===== config.mk =====
export PLATFORM = asap7
export DESIGN_NAME = seq_decoder_3to8
export DESIGN_NICKNAME = d
export VERILOG_FILES = /design/src/rtl/seq_decoder_pkg.sv /design/src/rtl/code_fifo.sv /design/src/rtl/seq_decoder_3to8.sv
export SDC_FILE = /design/constraint.sdc
export NUM_CORES = 1
export LEC_CHECK = 0
export BUFFER_PORTS_ARGS = -buffer_cell BUFx3_ASAP7_75t_R
export CORE_MARGIN = 1
export CORE_UTILIZATION = 51
export CORNER = BC
export DETAILED_ROUTE_END_ITERATION = 8
export PLACE_DENSITY = 0.76
export SLEW_MARGIN = 20
export SYNTH_ARGS = -nofsm -noshare
export SYNTH_HDL_FRONTEND = slang
export SYNTH_SLANG_ARGS = --single-unit

===== constraint.sdc =====
# times in ps, capacitances in fF
create_clock -name clk -period 150 [get_ports clk]
set_input_delay 30 -clock clk [delete_from_list [all_inputs] [get_ports clk]]
set_output_delay 30 -clock clk [all_outputs]
set_load 2 [all_outputs]

===== src/rtl/seq_decoder_pkg.sv =====
// Shared types for the sequenced 3-to-8 one-hot decoder.
// Holds the FIFO entry layout, FSM states and the strobe decode.
package seq_decoder_pkg;

  localparam int CODE_W = 3;
  localparam int OUT_W  = 8;

  typedef enum logic [1:0] {
    IDLE,
    PULSE,
    GAP
  } dec_state_t;

  typedef struct packed {
    logic              en;
    logic [CODE_W-1:0] code;
  } dec_entry_t;

  function automatic logic [OUT_W-1:0] decode(
    input dec_entry_t e
  );
    logic [OUT_W-1:0] y;
    y = '0;
    if (e.en) y[e.code] = 1'b1;
    return y;
  endfunction

endpackage


===== src/rtl/code_fifo.sv =====
// Synchronous FIFO of decoder entries with an occupancy counter.
// Read data is the head entry, valid whenever empty is low.
module code_fifo
  import seq_decoder_pkg::*;
#(
  parameter int DEPTH = 2
) (
  input  logic       clk,
  input  logic       rst,
  input  logic       push,
  input  logic       pop,
  input  dec_entry_t din,
  output dec_entry_t dout,
  output logic       full,
  output logic       empty
);

  localparam int AW = $clog2(DEPTH);

  dec_entry_t      mem [DEPTH];
  logic [AW-1:0]   wptr;
  logic [AW-1:0]   rptr;
  logic [AW:0]     count;

  assign dout  = mem[rptr];
  assign full  = (count == (AW+1)'(DEPTH));
  assign empty = (count == '0);

  always_ff @(posedge clk) begin
    if (push && !rst) mem[wptr] <= din;
  end

  // Power-of-two depth lets the pointers wrap naturally.
  always_ff @(posedge clk) begin
    if (rst) begin
      wptr  <= '0;
      rptr  <= '0;
      count <= '0;
    end else begin
      if (push) wptr <= wptr + 1'b1;
      if (pop)  rptr <= rptr + 1'b1;
      unique case ({push, pop})
        2'b10:   count <= count + 1'b1;
        2'b01:   count <= count - 1'b1;
        default: count <= count;
      endcase
    end
  end

endmodule


===== src/rtl/seq_decoder_3to8.sv =====
// Sequenced 3-to-8 decoder: queues {en, code} entries and replays
// each as a timed one-hot strobe followed by a forced idle gap.
module seq_decoder_3to8
  import seq_decoder_pkg::*;
#(
  parameter int PULSE_LEN = 2,
  parameter int GAP_LEN   = 1,
  parameter int DEPTH     = 2
) (
  input  logic              clk,
  input  logic              rst,
  input  logic              code_valid,
  input  logic [CODE_W-1:0] code,
  input  logic              en,
  output logic              code_ready,
  output logic [OUT_W-1:0]  Y,
  output logic              y_valid,
  output logic              busy
);

  localparam int MAX_LEN =
    (PULSE_LEN > GAP_LEN) ? PULSE_LEN : GAP_LEN;
  localparam int CNT_W =
    (MAX_LEN > 1) ? $clog2(MAX_LEN) : 1;
  localparam bit HAS_GAP = (GAP_LEN > 0);
  localparam logic [CNT_W-1:0] PULSE_LD =
    CNT_W'(PULSE_LEN - 1);
  localparam logic [CNT_W-1:0] GAP_LD =
    CNT_W'(HAS_GAP ? GAP_LEN - 1 : 0);

  dec_state_t       state;
  logic [CNT_W-1:0] cnt;
  logic             full;
  logic             empty;
  logic             push;
  logic             pop;
  dec_entry_t       head;
  dec_entry_t       din;

  assign din        = '{en: en, code: code};
  assign code_ready = ~full & ~rst;
  assign push       = code_valid & code_ready;
  assign busy       = (state != IDLE) | ~empty;

  code_fifo #(
    .DEPTH(DEPTH)
  ) u_fifo (
    .clk  (clk),
    .rst  (rst),
    .push (push),
    .pop  (pop),
    .din  (din),
    .dout (head),
    .full (full),
    .empty(empty)
  );

  // Pop exactly where the FSM below starts a new strobe.
  always_comb begin
    pop = 1'b0;
    if (!rst && !empty) begin
      unique case (state)
        IDLE:    pop = 1'b1;
        PULSE:   pop = (cnt == '0) && !HAS_GAP;
        GAP:     pop = (cnt == '0);
        default: pop = 1'b0;
      endcase
    end
  end

  always_ff @(posedge clk) begin
    if (rst) begin
      state   <= IDLE;
      cnt     <= '0;
      Y       <= '0;
      y_valid <= 1'b0;
    end else begin
      unique case (state)
        IDLE: begin
          if (!empty) begin
            state   <= PULSE;
            cnt     <= PULSE_LD;
            Y       <= decode(head);
            y_valid <= 1'b1;
          end
        end
        PULSE: begin
          if (cnt != '0) begin
            cnt <= cnt - 1'b1;
          end else if (HAS_GAP) begin
            state   <= GAP;
            cnt     <= GAP_LD;
            Y       <= '0;
            y_valid <= 1'b0;
          end else if (!empty) begin
            cnt <= PULSE_LD;
            Y   <= decode(head);
          end else begin
            state   <= IDLE;
            Y       <= '0;
            y_valid <= 1'b0;
          end
        end
        GAP: begin
          if (cnt != '0) begin
            cnt <= cnt - 1'b1;
          end else if (!empty) begin
            state   <= PULSE;
            cnt     <= PULSE_LD;
            Y       <= decode(head);
            y_valid <= 1'b1;
          end else begin
            state <= IDLE;
          end
        end
        default: state <= IDLE;
      endcase
    end
  end

endmodule


==> results of run 1 <==
[layout by cell type (no fill, tap or decap)]
| cell type | Yosys | layout |
|---|---|---|
| BUFx3 | 0 | 35 |
| DFFHQNx1 | 25 | 23 |
| INVx1 | 19 | 18 |
| AO21x1 | 12 | 12 |
| AND3x1 | 11 | 10 |
| OR3x1 | 8 | 8 |
| AOI21x1 | 7 | 7 |
| AND2x2 | 6 | 6 |
| OA21x2 | 4 | 4 |
| OR2x2 | 4 | 4 |
| OAI22x1 | 4 | 4 |
| AO32x1 | 4 | 4 |
| OA211x2 | 2 | 3 |
| BUFx2 | 2 | 3 |
| AND2x4 | 2 | 2 |
| INVx2 | 1 | 2 |
| OAI21x1 | 2 | 2 |
| XNOR2x2 | 2 | 2 |
| AND3x2 | 1 | 2 |
| NOR2x1 | 3 | 2 |
| DFFHQNx2 | 0 | 2 |
| BUFx6f | 3 | 2 |
| INVx3 | 1 | 1 |
| NOR2x2 | 0 | 1 |
| NOR3x2 | 1 | 1 |
| OR3x2 | 1 | 1 |
| NAND2x2 | 1 | 1 |
| NAND2x1 | 1 | 1 |
| NOR3x1 | 1 | 1 |
| OR4x1 | 1 | 1 |
| BUFx12 | 0 | 1 |
[routing by layer]
layer / global-route usage [%] / share of wire [%] / up-vias
M4: 1.96 / 6.2 / 11
M5: 1.96 / 2.9 / 0
M6: 0 / 0 / 0
M1: - / - / 510
M7: 0 / 0 / -
M2: 13.1 / 40 / 618
M3: 12.5 / 50 / 47
[power by group]
| group | internal [mW] | switching, mW | leakage [nW] |
|---|---|---|---|
| clock | 0.0727 | 0.0775 | 0.359 |
| sequential | 0.375 | 0.0585 | 4.11 |
| combinational | 0.302 | 0.251 | 9.81 |
[Yosys cell counts]
library cell | number | area [µm²]
DFFHQNx1 | 25 | 7.29
INVx1 | 19 | 0.831
AO21x1 | 12 | 1.05
AND3x1 | 11 | 0.962
OR3x1 | 8 | 0.700
AOI21x1 | 7 | 0.816
AND2x2 | 6 | 0.525
AO32x1 | 4 | 0.467
OA21x2 | 4 | 0.408
OAI22x1 | 4 | 0.583
OR2x2 | 4 | 0.350
BUFx6f | 3 | 0.437
NOR2x1 | 3 | 0.262
AND2x4 | 2 | 0.292
BUFx2 | 2 | 0.146
OA211x2 | 2 | 0.233
OAI21x1 | 2 | 0.233
XNOR2x2 | 2 | 0.321
AND3x2 | 1 | 0.102
INVx2 | 1 | 0.0583
INVx3 | 1 | 0.0729
NAND2x1 | 1 | 0.0875
NAND2x2 | 1 | 0.146
NOR3x1 | 1 | 0.160
NOR3x2 | 1 | 0.292
OR3x2 | 1 | 0.102
OR4x1 | 1 | 0.102
[state kept, by name (all words and copies together) (netlist names), named ones only]
| signal | flops |
|---|---|
| Y | 8 |
| u_fifo.mem | 8 |
| state | 2 |
| u_fifo.count | 2 |
| cnt | 1 |
| u_fifo.rptr | 1 |
| u_fifo.wptr | 1 |
| y_valid | 1 |
[per-stage QoR]
step | hold WS (ps) | setup TNS, ps | instance area (µm²) | util (%) | cells
4_1_cts | 2.80 | -37.7 | 21.5 | 66.2 | 206
3_3_place_gp | 35.4 | 0 | 20.4 | 62.7 | 195
2_1_floorplan | 33.6 | 0 | 17.1 | - | 129
5_1_grt | 1.68 | -64.1 | 21.7 | 66.9 | 208
3_5_place_dp | 35.7 | 0 | 20.4 | 62.7 | 195
6_report | 2.93 | -39.9 | 21.7 | 66.9 | 208
[path summary, 6_finish.rpt]
check                start               end  cells past startpoint
hold reg to reg       Y[5]              Y[5]                      1
setup reg to reg  state[1]              Y[7]                      5
hold / removal     code[1]  u_fifo.mem[0][1]                      2
setup / recovery  state[1]              busy                      4
[area by class of cell]
class / count / area [µm²] / area share [%]
clock buffers: 4 / 0.452 / 2.08
inverters: 21 / 0.977 / 4.50
multi-input cells: 79 / 8.38 / 38.6
flip-flops and latches: 25 / 7.32 / 33.7
well taps: 42 / 1.22 / 5.64
repair buffers: 37 / 3.35 / 15.4
[kinds of logic after synthesis]
family | count (synthesis)
AO/OA/AOI/OAI | 35
AND/OR/NAND/NOR | 41
flip-flops | 25
XOR/XNOR | 2
buffers and inverters | 26
[what timing repair did]
action / 4_1_cts / 5_1_grt
hold buffers: 0 / 0
cloned: 0 / 1
setup endpoints to repair: 4 / 16
setup buffers: 7 / 1
endpoints found under the hold margin: 0 / 0
gates resized for setup: 2 / 1
pin swaps: 7 / 9
==> results.json, run 1 <==
{
  "violations": "negative setup slack",
  "gp_congestion": 0.471,
  "clk_transition_reported_paths_ps": 32,
  "critical-path-top-delay-family": "flip-flops",
  "cpPeakStageDelay_ps": 46,
  "cts.sinks": 25,
  "r2r_setup_slack_ps": -4,
  "port_buffers": 17,
  "vias": 1186,
  "vias_per_cell": 5.70,
  "wl_m2_um": 110,
  "yosysWarnings": 1,
  "route.m3.wl_um": 137,
  "clk_latency_ps": 37,
  "track_usage_pct": 6.04,
  "cp-start-kind": "flop",
  "hold_viol": 0,
  "rsz0062_at_grt": "yes",
  "cp_slowest_cell": "DFFHQNx2",
  "slew_headroom_pct": 87.9,
  "path_class": "reg2out",
  "fp.coreArea_um2": 32.5,
  "fin_ws_ps": -14.7,
  "postSynthCellCount": 129,
  "ys_ff_latch": 25,
  "cp_data_arrival_time_ps": 135,
  "min_period_over_period_pct": 110,
  "end_kind": "output port",
  "slew_viol_final": 0,
  "p_per_area_nw_per_um2": 52400,
  "num_antenna_cells": 0,
  "drcViolationCount": 0,
  "ir_drop_mv": 26.5,
  "first_pass_iters": 2,
  "grt_max_degree": 15,
  "ioPinCount": 18,
  "synth.distinct_cells": 27,
  "status": "finished, violations left",
  "fmax_ghz": 6.07,
  "die_y_um": 7.78,
  "power_leakage_nw": 14.3,
  "clock_skew_ps": 3.80,
  "die_area_um2": 60.5,
  "crit_chain": "BUFx3 > AND3x1 > INVx1 > BUFx3",
  "grt_overflow_total": 0,
  "crit_required_ps": 120,
  "numCtsBuffers": 3,
  "grt_pass1_vias": 1164,
  "dieWidth_um": 7.78,
  "grt_pass1_wl_um": 473,
  "start_util_pct": 52.5,
  "post-route-min-period_ps": 165,
  "synth_area_um2": 17.0,
  "hp-class": "in2reg",
  "syn-num-nets": 136,
  "pre_cts_slack_ps": 1.51,
  "synth_compound_area_share_pct": 22.3,
  "cpMostUsedCell": "BUFx3",
  "routed_wl_um": 273,
  "cts_tree": "built",
  "final_nets": 174,
  "avgRoutedWirePerCell_um": 1.31,
  "maxCapViolations": 0,
  "worstMarginPinSlew_ps": 38.6,
  "drt_iter0_drc": 15,
  "nFillCells": 175,
  "avgSynthCellArea_um2": 0.132,
  "seq_area_frac_synth_pct": 42.8,
  "ant_nets": 0,
  "cts_max_path_buffers": 2,
  "p_total_mw": 1.14,
  "area_growth_syn_to_layout_pct": 27.5,
  "dr_wl_m4_um": 17,
  "critPathMaxFanout": 4,
  "synth_xor_area_share_pct": 1.88,
  "post-dp-hpwl_um": 215,
  "yosys.area_share.simple_pct": 24.0,
  "rows": 21,
  "clockRootBuffer": "BUFx2",
  "synthAdderAreaFrac_pct": 0,
  "crit_buf_inv": 3,
  "synth_comb_area_leader": "simple AND/OR/NAND/NOR gates",
  "drive_gt1_share_pct": 44.0,
  "setup_viol": 6,
  "htree_levels": 1
}
Power figures use the tool's default switching activity.
==> run 2, diff against run 1 <==
Settings changed: CORE_UTILIZATION 51 to 55, PLACE_DENSITY 0.76 to 0.78.
Clock period 150 ps to 210 ps, I/O delays scaled along.
==> run 2 against run 1 <==
The run now ends clean. Global-route usage down 0.45 points. Critical path depth unchanged. Clock power down 29%. Flip-flop and latch count unchanged. Final area down 9.9%. Via count down 8.6%. Critical endpoint unchanged. Count of clock-buffer cells in the layout unchanged. Clock skew down 1.2 ps. Sequential share of layout area up 3.6 points. Wire length down 14%. Non-clock buffer count down 20.
==> results.json, run 2 (synthesized netlist as in run 1, its figures left out) <==
{
  "ir_drop_mv": 14.7,
  "cts_max_path_buffers": 2,
  "vias": 1084,
  "end_kind": "output port",
  "rows": 20,
  "power_leakage_nw": 11.9,
  "final_nets": 153,
  "clock_skew_ps": 2.59,
  "final_common_cell": "DFFHQNx1",
  "cts.sinks": 25,
  "utilization_pct": 65.7,
  "track_usage_pct": 5.59,
  "hp-class": "in2reg",
  "dr_wl_m4_um": 20,
  "first_pass_iters": 3,
  "num_antenna_cells": 0,
  "ioPinCount": 18,
  "slew_viol_final": 0,
  "slew_headroom_pct": 83.1,
  "htree_levels": 1,
  "die_y_um": 7.56,
  "area_growth_syn_to_layout_pct": 14.8,
  "start_util_pct": 57.3,
  "die_area_um2": 57.2,
  "top_layer": "M5",
  "rsz0062_at_grt": "no",
  "fmax_ghz": 5.05,
  "clockRootBuffer": "BUFx2",
  "post-route-min-period_ps": 198,
  "fp.coreArea_um2": 29.7,
  "cts_resized": 0,
  "port_buffers": 17,
  "vias_per_cell": 5.86,
  "status": "complete, no violations",
  "avgRoutedWirePerCell_um": 1.28,
  "drcViolationCount": 0,
  "cts_tree": "built",
  "post-dp-hpwl_um": 192,
  "post-cts-setup-buffer-count": 0,
  "p_per_area_nw_per_um2": 37500,
  "critPathMaxFanout": 7,
  "hold_viol": 0,
  "grt_pass1_vias": 1073,
  "grt_overflow_total": 0,
  "grt_max_degree": 15,
  "numCtsBuffers": 3,
  "routed_wl_um": 236,
  "clk_transition_reported_paths_ps": 30,
  "drive_gt1_share_pct": 32.4,
  "reg.largest.list": "Y (8), u_fifo.mem (8)",
  "dieWidth_um": 7.56,
  "ant_nets": 0,
  "gp_congestion": 0.463,
  "crit_required_ps": 168,
  "placed_cell_area_um2": 19.1,
  "mostFrequentLayoutCells": "DFFHQNx1 (25), INVx1 (19), BUFx3 (17)",
  "worstMarginPinSlew_ps": 54.2,
  "cp_data_arrival_time_ps": 156,
  "min_period_over_period_pct": 94.3,
  "cp-start-kind": "flop",
  "route.m3.wl_um": 111,
  "maxCapViolations": 0,
  "path_class": "reg2out",
  "grt_pass1_wl_um": 426,
  "wl_m2_um": 96,
  "clk_latency_ps": 36,
  "setup_tns_ps": 0,
  "stdcell_area_um2": 19.6,
  "setup_viol": 0,
  "drt_iter0_drc": 12,
  "hold_buffers": 0
}
[run 2: layout make-up]
class / count / area (µm²)
clock buffer: 4 / 0.452
multi-input combinational: 78 / 8.19
sequential: 25 / 7.29
tap: 40 / 1.17
timing repair buffer: 17 / 1.49
inverter: 21 / 0.962
fill: 173 / 10.2
[run 2: worst paths after layout]
path	startpoint	slack, ps	to	cells after the start
worst max-delay path	u_fifo.count[0]	12	busy	4
worst min-delay path	rst	14	cnt	2
worst min register to register	Y[1]	37	Y[1]	1
worst max register to register	state[1]	41	Y[7]	4
[run 2: critical path, cell delays in order, from the launching register on]
cell      delay, ps
DFFHQNx1         60
AND2x4           22
AND3x1           18
INVx1             6
BUFx3            13
[run 2: routing by layer]
layer	vias to the layer above	track usage, %
M1	465	-
M2	569	12.3
M3	40	10.8
M4	10	2.07
M5	0	2.26
M6	0	0
M7	-	0
[run 2: where the power goes]
| part | switching, mW | internal (mW) |
|---|---|---|
| sequential | 0.0553 | 0.267 |
| combinational | 0.147 | 0.159 |
| clock | 0.0538 | 0.0520 |
[run 2: stage by stage]
step | total power [mW] | hold WS (ps) | std cells | setup WS (ps)
6_report | 0.733 | 13.7 | 185 | 12.0
5_1_grt | 0.760 | 12.4 | 185 | 6.51
4_1_cts | 0.736 | 12.9 | 185 | 11.6
3_5_place_dp | 0.636 | 35.5 | 181 | 34.5
3_3_place_gp | 0.632 | 35.3 | 181 | 36.4
2_1_floorplan | 0.600 | 34.4 | 129 | 54.5
